<file path="src/rtl/ibis_triangle_scanner.sv">
// Triangle scanner: walks the bounding box of a triangle in raster order and
// drives an external 10-phase edge finder, one edge test per ring revolution.
// A pixel whose three edge tests all pass becomes a fragment.
//
// state | meaning
// IDLE  | waiting for a command; cmd_ready high; phase counter sits at 0
// BBOX  | one cycle: bounding box from the registered vertices, scan origin set
// SCAN  | edge finder running; pixel/edge stepping on each phase-9 result
module ibis_triangle_scanner #(
    parameter int WIDTH = 11
) (
    input  logic             aclk,
    input  logic             aresetn,
    input  logic             cmd_valid,
    output logic             cmd_ready,
    input  logic [WIDTH-1:0] v0_x,
    input  logic [WIDTH-1:0] v0_y,
    input  logic [WIDTH-1:0] v1_x,
    input  logic [WIDTH-1:0] v1_y,
    input  logic [WIDTH-1:0] v2_x,
    input  logic [WIDTH-1:0] v2_y,
    output logic             frag_valid,
    input  logic             frag_ready,
    output logic [WIDTH-1:0] frag_x,
    output logic [WIDTH-1:0] frag_y,
    output logic             done,
    output logic             busy,
    output logic             ef_enable,
    output logic [5:0]       ef_write_locs,
    output logic [WIDTH-1:0] ef_a_x,
    output logic [WIDTH-1:0] ef_a_y,
    output logic [WIDTH-1:0] ef_b_x,
    output logic [WIDTH-1:0] ef_b_y,
    output logic [WIDTH-1:0] ef_c_x,
    output logic [WIDTH-1:0] ef_c_y,
    input  logic             ef_stencil_test,
    input  logic             ef_ready
);

    typedef enum logic [1:0] {
        IDLE = 2'd0,
        BBOX = 2'd1,
        SCAN = 2'd2
    } state_t;

    state_t           state, state_nxt;
    logic [3:0]       phase;
    logic [1:0]       edge_idx;
    logic [WIDTH-1:0] r0_x, r0_y, r1_x, r1_y, r2_x, r2_y;
    logic [WIDTH-1:0] x, y, xmin, xmax, ymin, ymax;
    logic             stall, eval, pix_end, frag_load;

    function automatic logic [WIDTH-1:0] min3(input logic [WIDTH-1:0] a,
                                              input logic [WIDTH-1:0] b,
                                              input logic [WIDTH-1:0] c);
        logic [WIDTH-1:0] m;
        m = (a < b) ? a : b;
        return (c < m) ? c : m;
    endfunction

    function automatic logic [WIDTH-1:0] max3(input logic [WIDTH-1:0] a,
                                              input logic [WIDTH-1:0] b,
                                              input logic [WIDTH-1:0] c);
        logic [WIDTH-1:0] m;
        m = (a > b) ? a : b;
        return (c > m) ? c : m;
    endfunction

    // State register.
    always_ff @(posedge aclk or negedge aresetn) begin
        if (!aresetn) state <= IDLE;
        else          state <= state_nxt;
    end

    // Next state, handshake and edge-finder control. The ring only advances
    // while scanning, so SCAN always begins at phase 0 with no alignment wait.
    always_comb begin
        state_nxt     = state;
        cmd_ready     = 1'b0;
        busy          = 1'b0;
        ef_enable     = 1'b0;
        ef_write_locs = 6'h00;
        stall         = 1'b0;
        eval          = 1'b0;
        pix_end       = 1'b0;
        frag_load     = 1'b0;
        done          = 1'b0;
        case (state)
            IDLE: begin
                cmd_ready = 1'b1;
                if (cmd_valid) state_nxt = BBOX;
            end
            BBOX: begin
                busy      = 1'b1;
                state_nxt = SCAN;
            end
            SCAN: begin
                busy          = 1'b1;
                stall         = (phase == 4'd9) && (edge_idx == 2'd2) && ef_stencil_test
                                && frag_valid && !frag_ready;
                ef_enable     = !stall;
                ef_write_locs = (phase == 4'd0) ? 6'h3F : 6'h00;
                eval          = (phase == 4'd9) && ef_enable && ef_ready;
                pix_end       = eval && (!ef_stencil_test || (edge_idx == 2'd2));
                frag_load     = eval && ef_stencil_test && (edge_idx == 2'd2);
                done          = pix_end && (x == xmax) && (y == ymax);
                if (done) state_nxt = IDLE;
            end
            default: state_nxt = IDLE;
        endcase
    end

    // Edge operands: a/b walk the triangle edges, c is the current pixel.
    always_comb begin
        ef_c_x = x;
        ef_c_y = y;
        case (edge_idx)
            2'd0: begin
                ef_a_x = r0_x; ef_a_y = r0_y; ef_b_x = r1_x; ef_b_y = r1_y;
            end
            2'd1: begin
                ef_a_x = r1_x; ef_a_y = r1_y; ef_b_x = r2_x; ef_b_y = r2_y;
            end
            default: begin
                ef_a_x = r2_x; ef_a_y = r2_y; ef_b_x = r0_x; ef_b_y = r0_y;
            end
        endcase
    end

    // Vertex capture, bounding box, phase/edge/pixel stepping, fragment output.
    // End-of-row and end-of-box are detected by equality before incrementing,
    // so a box touching the top of the coordinate range never wraps.
    always_ff @(posedge aclk or negedge aresetn) begin
        if (!aresetn) begin
            r0_x <= '0; r0_y <= '0; r1_x <= '0; r1_y <= '0; r2_x <= '0; r2_y <= '0;
            xmin <= '0; xmax <= '0; ymin <= '0; ymax <= '0;
            x <= '0; y <= '0;
            phase      <= 4'd0;
            edge_idx   <= 2'd0;
            frag_valid <= 1'b0;
            frag_x     <= '0;
            frag_y     <= '0;
        end else begin
            if ((state == IDLE) && cmd_valid) begin
                r0_x <= v0_x; r0_y <= v0_y;
                r1_x <= v1_x; r1_y <= v1_y;
                r2_x <= v2_x; r2_y <= v2_y;
            end
            if (state == BBOX) begin
                xmin     <= min3(r0_x, r1_x, r2_x);
                xmax     <= max3(r0_x, r1_x, r2_x);
                ymin     <= min3(r0_y, r1_y, r2_y);
                ymax     <= max3(r0_y, r1_y, r2_y);
                x        <= min3(r0_x, r1_x, r2_x);
                y        <= min3(r0_y, r1_y, r2_y);
                edge_idx <= 2'd0;
            end
            if (ef_enable) phase <= (phase == 4'd9) ? 4'd0 : phase + 4'd1;
            if (eval) begin
                if (pix_end) begin
                    edge_idx <= 2'd0;
                    if (x == xmax) begin
                        if (y != ymax) begin
                            x <= xmin;
                            y <= y + 1'b1;
                        end
                    end else begin
                        x <= x + 1'b1;
                    end
                end else begin
                    edge_idx <= edge_idx + 2'd1;
                end
            end
            if (frag_load) begin
                frag_valid <= 1'b1;
                frag_x     <= x;
                frag_y     <= y;
            end else if (frag_valid && frag_ready) begin
                frag_valid <= 1'b0;
            end
        end
    end

endmodule
</file>
<file path="config.mk">
export PLATFORM = ihp-sg13g2
export DESIGN_NAME = ibis_triangle_scanner
export DESIGN_NICKNAME = d
export VERILOG_FILES = /design/src/rtl/ibis_triangle_scanner.sv
export SDC_FILE = /design/constraint.sdc
export NUM_CORES = 1
export LEC_CHECK = 0
export ABC_AREA = 1
export BUFFER_PORTS_ARGS = -buffer_cell sg13g2_buf_2
export CORE_ASPECT_RATIO = 2
export CORE_MARGIN = 20
export CORE_UTILIZATION = 53
export DETAILED_ROUTE_END_ITERATION = 6
export GPL_TIMING_DRIVEN = 0
export PLACE_DENSITY = 0.88
export SKIP_LAST_GASP = 1
export SYNTH_ARGS = -nofsm -noshare
export SYNTH_HDL_FRONTEND = slang
export SYNTH_SLANG_ARGS = --single-unit
</file>
<file path="constraint.sdc">
create_clock -name aclk -period 1.85 [get_ports aclk]
set_clock_uncertainty 0.05 [all_clocks]
set_input_delay 0.185 -clock aclk [delete_from_list [all_inputs] [get_ports aclk]]
set_output_delay 0.185 -clock aclk [all_outputs]
set_load 0.02 [all_outputs]
</file>
* Word-level counts from Yosys, hierarchy flattened
Cells that the tools add are included.
** Word-level totals
- Output and inout bits :: 99
- Input bits :: 72
- Bits in registers :: 152
** Operators by class
- Equality and inequality tests :: 10
- $lt $le $gt $ge :: 8
- Multiplexer cells :: 40
- Reduce and logical (&&, ||, !) cells :: 24
- $add $sub $neg :: 4
** Operators with widths (count)
- $mux W11 :: 18
- $pmux W11 S2 :: 4
- $gt A11 B11 Y1 :: 4
- $lt A11 B11 Y1 :: 4
- $add A11 B1 Y11 const B :: 2
- $eq A11 B11 Y1 :: 2
- $logic_and A1 B1 Y1 :: 13
- $mux W6 :: 2
- $ne A11 B11 Y1 :: 1
- $mux W2 :: 5
- $mux W1 :: 9
- $pmux W2 S3 :: 1
- $add A4 B1 Y4 const B :: 1
- $eq A2 B1 Y1 const B :: 2
- $eq A2 B2 Y1 const B :: 2
- $eq A4 B4 Y1 const B :: 1
- $logic_not A2 Y1 :: 2
- $logic_not A4 Y1 :: 1
- $mux W4 :: 1
- $ne A2 B2 Y1 const B :: 2
- $reduce_bool A2 Y1 :: 2
- $logic_not A1 Y1 :: 3
- $add A2 B1 Y2 const B :: 1
- $reduce_and A2 Y1 :: 1
- 2 further kinds :: 2

* Logic depth before layout (Yosys ltp)
Gate-level depths: netlist of run 1.
- Depth in word-level cells :: 13
- Mapped depth :: 31
- Mapped depth without buffers :: 28

* Worst setup path before layout of run 1
No wires, ideal clock.
- Path type :: reg-to-reg
- Start point :: register r0_y[4]
- End point :: register ymax[1]
- Path slack :: -0.158 ns
- Clock period less this slack :: 2.008 ns
- Arrival time :: 1.838 ns
- Data required time :: 1.680 ns
- Library setup time :: 0.120 ns
- Cell stages (with the launch flop) :: 29
- Cells stage by stage :: dfrbpq_1 > inv_4 > nand2_2 > nand3_1 > nor2b_2 > nand2_1 > nand2_1 > nand2_2 > nand2_2 > nand2_2 > nand2_2 > nand2_2 > nand2_2 > buf_8 > nand2_2 > buf_8 > nand2_1 > o21ai_1 > nand2_1 > nand2_1 > nor3_2 > nand2_2 > nor2_2 > nand3_1 > nand2_2 > buf_4 > nand3_1 > nand3_1 > nand2_1
** Between the ends
- Word-level cells in the longest chain between the ends :: 4
** RTL lines
- start: declaration :: line 49 : logic [WIDTH-1:0] r0_x, r0_y, r1_x, r1_y, r2_x, r2_y;
- start signal: assignment :: line 145 : r0_x <= v0_x; r0_y <= v0_y;
- $gt A11 B11 Y1 :: line 65 : m = (a > b) ? a : b;
- $mux W11 * :: line 65
- $gt A11 B11 Y1 :: line 66 : return (c > m) ? c : m;
- $mux W11 * :: line 66
- end signal: assignment :: line 153 : ymax <= max3(r0_y, r1_y, r2_y);
- end: declaration :: line 50 : logic [WIDTH-1:0] x, y, xmin, xmax, ymin, ymax;
Mark *: on every way between the ends. The rest lies on a longest branch, timed or not.
A chain may end at the register's enable or synchronous reset.

* Worst setup path after layout of run 1
- Start point :: register r0_x[0]
- End point :: register xmax[8]
** Between the ends
- Word-level cells in the longest chain between the ends :: 4
** RTL lines
- start: declaration :: line 49
- start signal: assignment :: line 145
- $gt A11 B11 Y1 :: line 65
- $mux W11 * :: line 65
- $gt A11 B11 Y1 :: line 66
- $mux W11 * :: line 66
- end signal: assignment :: line 151 : xmax <= max3(r0_x, r1_x, r2_x);
- end: declaration :: line 50
Marks and branches as above.

==> metrics.txt, run 1 <==
Clock transition at path regs 0.03 ns; share of the synthesized area in the top cell type just over 40%; total track usage 15.1%; Tap Cells 0; Cell Int Power between 0.007 and 0.008 W; Leakage Power about 800 nW; fill cell count around 1,300; clk buf depth 3; Max Cap Viol 0; syn_nets between 1,500 and 2,000; Finished Layout Cells just under 2,000; TritonCTS Sinks 152; final hold vios 0; H-tree depth 5; TritonCTS Buffers approximately 50; Relative slew margins between 80 and 90%; Crit-path slowest cell dfrbpq_1; Ports 171; Tmin final between 2 and 3 ns; Worst EP required 2.02 ns; sequential share of power around 47%; Avg Vias per Cell between 7 and 8; maximum clock rate around 350 MHz; Core ar. ~0.034 mm2; violated checks fanout limit, setup timing; wire length of the first global-routing pass 87.8 mm; total global routing overflow 0; critical path class reg2reg; ys flop type dfrbpq_1; CP startpoint kind flop; P&R area growth vs syn 40.0%; endpoints failing setup between 50 and 60; Row Count a little under 70; Logic pwr share 10.9%; unrepaired setup endpoints after global routing yes; Final Instance Area roughly 0.026 mm2; sw frac about a fifth; mux contribution to synthesized area less than 1%; pwr dens about 360 mW/mm2; chip height slightly above 300 um; Synth top cells by count 358 x nand2_1, 152 x dfrbpq_1, 139 x inv_1, 138 x nand3_1, 137 x nor2_1; DRT Pass-1 Iters 5; CTS root buffer buf_8; Worst-Skew Late Latency roughly 0.38 ns; Simple-Gate Fraction of Synth Area between 30% and 40%; crit end category flop; Avg Cell Area, Syn 12.9 um2; die area 0.0521 mm2; largest net degree at the start of global routing 17; DRC Markers 0; Slew Limit Fails 0; wire per inst around 35 um; Initial Utilization between 50% and 60%; initial antenna violation count 0; register area share after synthesis a little over 40%; Placed Cells between 1,500 and 2,000; cells along the critical path inv_2 > nand2_1 > o21ai_1 > nand2_1 > nand2_1 > o21ai_1 > nand2b_1 > nand2_2 > nand2_2 > nand2_2 > nand2_2 > buf_8 > buf_8 > o21ai_1 > o21ai_1 > nor2_2 > nand4_1 > nand3b_1 > buf_1 > nand2_2 > buf_16 > nand2_2 > nand3_1 > nand2_1; Yosys cell types 33; wire length on Metal3 23.8 mm; nets around 2,100; run status finished with violations; CP Max Fanout 7; synthesized area approximately 0.018 mm2; XOR/XNOR Fraction of Synth Area under 10%; Compound-Gate Fraction of Synth Area 13.2%; Synth Register Bits around 150; Synth area leaders dfrbpq_1 40%, nand2_1 14%, nand3_1 6.8%; antenna cells 0; global placement routability congestion around 0.55; clock share of power between 40% and 50%; share of cells above drive strength 1 approximately 25%; NetSw 0.00192 W; post-route ant nets 0; vias in the first global route ~12,000; Worst Path Arrival 3.02 ns; vias around 14,000; final core utilization about three quarters; pins over their fanout limit 1; Metal4 Wirelength about 17 mm; DP Wirelength about 40 mm; Post-Syn Instances approximately 1,400; main combinational cell family by area after synthesis simple AND/OR/NAND/NOR gates; Initial DRC Count ~2,000; CTS tree done; crit share post-route 154%; Die X ~170 um; Worst-Margin Slew about 0.39 ns; dominant cell type by area after synthesis dfrbpq_1; Final Worst Setup Slack -0.999 ns; VDD IR max roughly 7.5 mV; most used cell, CP nand2_2; Yosys warnings 1; Placed Instance Area 0.0206 mm2; most numerous cell in the Yosys netlist nand2_1; Metal2 WL approximately 29 mm; wirelength, routed slightly above 70 mm; HP Class in2reg; CP max stage delay about 0.24 ns; number of port buffers between 150 and 200
==> cell families (layout without fill, tap and decap cells) <==
kind of cell | count (synthesis) | count (layout)
DFF | 152 | 152
xor gates and xnor gates | 31 | 31
AOI/OAI and AO/OA | 255 | 255
muxes | 10 | 10
and+or+nand+nor | 731 | 731
buffers and inverters | 251 | 810
==> what timing repair did <==
item,CTS,global route
pin swaps,54,89
endpoints found under the setup margin,98,126
hold endpoints to repair,69,0
setup buffers,114,89
gates resized for setup,108,146
cloned,0,0
hold buffers,68,0
==> power groups by stage <==
| stage | clock network [W] | registers, W | logic (W) |
|---|---|---|---|
| after global placement | 0 | 0.00438 | 0.000748 |
| after detailed placement | 0 | 0.00436 | 0.000806 |
| after CTS | 0.00376 | 0.00433 | 0.000901 |
| after floorplan | 0 | 0.00439 | 0.000373 |
| after global routing | 0.00397 | 0.00434 | 0.00106 |
| final | 0.00387 | 0.00434 | 0.00100 |
==> final cells by class <==
type / count / area (um2) / share of cell area (%)
multi-input cells: 1027 / 9330 / 36.2
flip-flops and latches: 152 / 7480 / 29.1
repair buffers: 511 / 5490 / 21.3
clock buffers: 50 / 1510 / 5.87
plain buffers: 93 / 1010 / 3.94
inverters: 148 / 885 / 3.44
clock inverters: 8 / 43.5 / 0.169
==> placed cells by master, fill, tap and decap left out, types with 88 or more instances in the layout <==
master	n
a21oi_1	107
nor2_1	118
buf_2	201
buf_1	275
nand2_2	88
nand3_1	138
nand2_1	300
dfrbpq_1	131
inv_1	130
o21ai_1	98
==> metal layers <==
metal   vias up  GRT usage, %  part of all wire, %
Metal4       96          6.27                   25
Metal5        -             0                 0.41
Metal2     6432          38.9                   41
Metal1     5861             -                    -
Metal3     1883          18.1                   34
==> flip-flops by register name, indices dropped and copies added (netlist names) <==
name,count
frag_x,11
edge_idx,2
ymax,11
r0_y,11
frag_valid,1
ef_c_x,11
r0_x,11
phase,4
r2_y,11
r1_x,11
ef_c_y,11
xmax,11
xmin,11
frag_y,11
r2_x,11
r1_y,11
state,2
==> worst max-delay path, delay by kind of cell (launching register included) <==
kind            cells  cell delay (ns)
flops               1             0.24
simple gates       15             1.37
compound gates      4             0.58
buf+inv             5             0.48
==> path summary, 6_finish.rpt <==
path,start,end,slack (ns),cells after the start
setup / recovery,r0_x[0],xmax[8],-1.0,24
hold / removal,ef_ready,state[1],0.04,4
setup reg to reg,r0_x[0],xmax[8],-1.0,24
hold reg to reg,frag_x[0],frag_x[0],0.23,2
max in group asynchronous,aresetn,r1_x[3],0.72,5
min in group asynchronous,aresetn,r2_y[7],0.34,3
==> stage by stage <==
step | worst slack, ns | power (W) | hold slack [ns] | setup TNS, ns
finish | -0.999 | 0.00920 | 0.0445 | -45.53
global route | -1.07 | 0.00937 | 0.0234 | -49.39
CTS | -0.593 | 0.00900 | 0.0167 | -37.73
detailed placement | -1.08 | 0.00517 | 0.232 | -46.96
global placement | -0.504 | 0.00512 | 0.228 | -85.44
floorplan | -0.137 | 0.00476 | 0.209 | -4.24
No activity file was read; power rests on OpenSTA's default activity.
==> inputs of run 2 (changes only) <==
==> constraint.sdc (replaced) <==
create_clock -name aclk -period 1.85 [get_ports aclk]
set_clock_uncertainty 0.05 [all_clocks]
set_input_delay 0 -clock aclk [delete_from_list [all_inputs] [get_ports aclk]]
set_output_delay 0 -clock aclk [all_outputs]
set_load 0.02 [all_outputs]
==> metrics.txt, run 2 (synthesized netlist as in run 1, its figures left out) <==
Leakage Power 815 nW; endpoints failing setup between 50 and 60; critical path class reg2reg; P&R area growth vs syn 39.0%; most frequent cells in the layout 300 x nand2_1, 271 x buf_1, 198 x buf_2; total global routing overflow 0; wire per inst around 34 um; clk buf depth 3; chip height between 300 and 400 um; Tmin final approximately 2.8 ns; antenna cells 0; clock share of power about two fifths; VDD IR max roughly 9.5 mV; Avg Vias per Cell ~7; pins over their fanout limit 1; Final Worst Setup Slack -0.950 ns; maximum clock rate 357 MHz; Worst EP required approximately 2 ns; wirelength, routed 66.8 mm; Sequential Area roughly 0.0075 mm2; Row Count around 70; HP Class in2reg; Worst-Margin Slew approximately 0.4 ns; number of port buffers 170; CTS tree done; Relative slew margins 84.4%; Crit-path slowest cell dfrbpq_1; Placed Cells 1,690; initial antenna violation count 0; crit share post-route 151%; total power slightly above 0.009 W; Cell Int Power 0.00726 W; largest net degree at the start of global routing 17; H-tree depth 5; NetSw ~0.0018 W; Logic pwr share between 10% and 20%; fill cell count approximately 1,300; die area 0.0521 mm2; post-route ant nets 0; Worst Path Arrival roughly 3.0 ns; Worst-Skew Late Latency roughly 0.38 ns; most used cell, CP nand2_2; Slew Limit Fails 0; Max Cap Viol 0; violated checks fanout limit, setup timing; nets about 2,000; Clock transition at path regs around 0.03 ns; run status finished with violations; Ports between 150 and 200; Initial Utilization between 50% and 60%; DRT Pass-1 Iters 5; vias in the first global route between 10,000 and 15,000; sequential share of power a little under half; Core ar. ~0.034 mm2; crit end category flop; CTS root buffer buf_8; sw frac between 20% and 30%; multi-input logic area 0.00931 mm2; unrepaired setup endpoints after global routing yes; CP Max Fanout 7; DRC Markers 0; final hold vios 0; Die X 172 um; share of cells above drive strength 1 a little under a quarter; wire length of the first global-routing pass just under 90 mm; global placement routability congestion between 0.5 and 0.6; TritonCTS Sinks about 150; pwr dens 356 mW/mm2; DP Wirelength approximately 40 mm; final core utilization between 70% and 80%; Tap Cells 0; vias approximately 14,000; CP startpoint kind flop; TritonCTS Buffers 49; Initial DRC Count 1,842; CP max stage delay roughly 0.21 ns; total track usage between 10% and 20%; most common cell after layout, fill and taps aside nand2_1; Finished Layout Cells 1,981
==> run 2: cell types whose count changed in the layout (fill, tap and decap cells not counted), sizes merged <==
| cell | delta |
|---|---|
| buf | -10 |
| dlygate4sd3 | +2 |
==> run 2: cell type report <==
class | count | share of cell area [%]
Multi-Input combinational cell | 1027 | 36.4
Clock inverter | 8 | 0.170
Buffer | 92 | 3.92
Sequential cell | 152 | 29.2
Timing Repair Buffer | 504 | 21.0
Clock buffer | 50 | 5.91
Inverter | 148 | 3.43
==> run 2: per-layer routing <==
metal,up-vias,wire (um),track usage (%)
Metal3,1677,22600,18.1
Metal4,80,15900,6.31
Metal5,-,251,0
Metal1,5862,-,-
Metal2,6132,28000,38.8
==> run 2: path summary, 6_finish.rpt <==
kind / endpoint / slack [ns] / from / depth (start not counted)
worst max-delay path: ef_c_y[9] / -0.95 / r1_y[10] / 30
worst min-delay path: r2_y[0] / 0.07 / cmd_valid / 5
worst max register to register: ef_c_y[9] / -0.95 / r1_y[10] / 30
worst min register to register: frag_x[0] / 0.23 / frag_x[0] / 2
max in group asynchronous: r1_x[4] / 0.93 / aresetn / 5
min in group asynchronous: r2_y[7] / 0.12 / aresetn / 3
==> run 2: worst max-delay path: cells and delay by family (launching register included) <==
kind	cells	cell delay, ns
compound gates	3	0.23
simple gates	13	1.02
flops	1	0.21
buf+inv	14	1.16
==> run 2: what timing repair did <==
action | 4_1_cts | 5_1_grt
endpoints found under the hold margin | 72 | 0
pin swaps | 54 | 82
setup endpoints to repair | 88 | 118
setup buffers | 114 | 80
hold buffers | 70 | 0
resized for setup | 108 | 119
==> run 2: per-stage QoR <==
stage / cell area [um2] / hold slack (ns) / TNS [ns] / setup slack, ns
floorplan: 18400 / 0.0238 / -4.24 / -0.137
global placement: 20000 / 0.0931 / -57.32 / -0.484
detailed placement: 20600 / 0.105 / -46.94 / -1.08
CTS: 24700 / 0.0189 / -31.13 / -0.593
global route: 25600 / 0.0504 / -46.66 / -1.04
finish: 25600 / 0.0703 / -42.08 / -0.950
==> run 2: power by group through the flow <==
stage	sequential (W)	combinational [W]	clock [W]
finish	0.00433	0.000957	0.00382
global route	0.00434	0.00102	0.00395
CTS	0.00433	0.000902	0.00376
detailed placement	0.00436	0.000806	0
global placement	0.00438	0.000748	0
floorplan	0.00439	0.000373	0
==> inputs of run 3 (changes only) <==
--- a/config.mk
+++ b/config.mk
@@ -9,11 +9,10 @@
 export BUFFER_PORTS_ARGS = -buffer_cell sg13g2_buf_2
 export CORE_ASPECT_RATIO = 2
 export CORE_MARGIN = 20
-export CORE_UTILIZATION = 53
+export CORE_UTILIZATION = 50
 export DETAILED_ROUTE_END_ITERATION = 6
 export GPL_TIMING_DRIVEN = 0
-export PLACE_DENSITY = 0.88
-export SKIP_LAST_GASP = 1
+export PLACE_DENSITY_LB_ADDON = 0.05
 export SYNTH_ARGS = -nofsm -noshare
 export SYNTH_HDL_FRONTEND = slang
 export SYNTH_SLANG_ARGS = --single-unit
==> metrics.txt, run 3 (synthesized netlist as in run 1, its figures left out) <==
number of port buffers 170; total global routing overflow 0; crit end category flop; global placement routability congestion between 0.5 and 0.6; Crit-path slowest cell dfrbpq_1; most frequent cells in the layout 311 x nand2_1, 242 x buf_1, 206 x buf_2; DP Wirelength slightly above 40 mm; TritonCTS Sinks 152; largest net degree at the start of global routing 17; endpoints failing setup 50; Buf/Inv on CP 8; maximum clock rate 398 MHz; Clock transition at path regs ~0.030 ns; TritonCTS Buffers between 40 and 50; Tmin final approximately 2.5 ns; Fin Hold WS about 0.032 ns; VDD IR max about 9.3 mV; CP top delay family simple AND/OR/NAND/NOR gates; violated checks fanout limit, setup timing; HP Class in2async; critical path class reg2reg; wirelength, routed approximately 53 mm; pins over their fanout limit 1; most common cell after layout, fill and taps aside nand2_1; nets between 2,000 and 2,500; DRT Pass-1 Iters 5; Core ar. 0.0363 mm2; CTS tree done; wire per inst 27.2 um; Worst R2R Start r0_x[0]; reg-to-reg endpoint xmax[1]; Slew Limit Fails 0; Max Cap Viol 0; P&R area growth vs syn 37.1%; final hold vios 0; crit share post-route 136%; antenna cells 0; Initial DRC Count between 900 and 1,000; total track usage about an eighth; CTS root buffer buf_8; CP Max Fanout 8; Relative slew margins 85.3%; pwr dens ~360 mW/mm2; post-route ant nets 0; Avg Vias per Cell just over 6; die area 0.0547 mm2; Leakage Power 878 nW; Worst EP required around 2.1 ns; Worst-Margin Slew around 0.37 ns; Reg2Reg Setup Slack -0.66 ns; Initial Utilization about half; Worst Path Arrival ~2.7 ns; chip height 311 um; Tap Cells 0; Die X approximately 180 um; share of cells above drive strength 1 between 20% and 30%; setup_tns -27.58 ns; unrepaired setup endpoints after global routing yes; fill cell count around 1,900; DRC Markers 0; wire length of the first global-routing pass 78.5 mm; Final Worst Setup Slack -0.664 ns; Row Count slightly above 70; run status finished with violations; H-tree depth 5; CP max stage delay 0.22 ns; initial antenna violation count 0; CP startpoint kind flop; vias roughly 12,000; Worst-Skew Late Latency 0.37 ns; Ports 171; clk buf depth 3; reg2reg path depth 25; vias in the first global route between 10,000 and 15,000
[run 3: how the worst max path moves through the flow]
stage	start	end	slack (ns)	depth (start not counted)
floorplan	r1_y[3]	ymax[1]	-0.14	26
global placement	r1_x[2]	ef_c_x[4]	-0.48	27
detailed placement	r0_x[10]	xmax[9]	-1.19	22
CTS	r0_x[4]	xmax[1]	-0.57	23
global route	r0_x[4]	xmax[9]	-0.83	24
finish	r0_x[0]	xmax[1]	-0.66	25
[run 3: layout make-up]
cell class                      count  area [um2]  share of cell area [%]
Sequential cell                   152        7470                    29.6
Clock buffer                       50        1510                    5.99
Timing Repair Buffer              475        5050                    20.0
Buffer                             93        1030                    4.06
Clock inverter                      8        43.5                   0.173
Inverter                          148         882                    3.50
Multi-Input combinational cell   1027        9240                    36.6
[run 3: repair_timing]
action / in CTS / in global routing
gates resized for setup: 120 / 94
endpoints found under the setup margin: 88 / 108
setup buffers: 105 / 56
pin swaps: 68 / 72
hold endpoints to repair: 72 / 0
gates cloned: 0 / 0
hold buffers: 70 / 0
[run 3: stage by stage]
| stage | setup WS, ns | total power, W | instance area (um2) | cells | util [%] |
|---|---|---|---|---|---|
| after floorplan | -0.137 | 0.00476 | 18400 | 1430 | - |
| after global placement | -0.484 | 0.00512 | 20000 | 1600 | 55.0 |
| after detailed placement | -1.19 | 0.00516 | 20600 | 1689 | 56.7 |
| after CTS | -0.574 | 0.00900 | 24600 | 1915 | 67.7 |
| after global routing | -0.831 | 0.00925 | 25200 | 1953 | 69.4 |
| final | -0.664 | 0.00900 | 25200 | 1953 | 69.4 |
[run 3: worst reg2reg max path, delay by kind of cell (launching register included)]
family	cells	stage delay, ns
and+or+nand+nor	13	0.95
buffers and inverters	8	0.72
AOI/OAI and AO/OA	4	0.48
DFF	1	0.22
[run 3: power breakdown]
part	total [W]	switching, W	internal (W)
clock network	0.00376	0.00117	0.00258
registers	0.00433	0.0000446	0.00429
logic	0.000914	0.000526	0.000388
[run 3: metal layers]
layer / global-route usage, % / vias up / wire, um
Metal4: 1.97 / 0 / 5890
Metal1: - / 5802 / -
Metal2: 34.4 / 5392 / 26900
Metal3: 16.9 / 597 / 20400
Metal5: 0 / - / 0
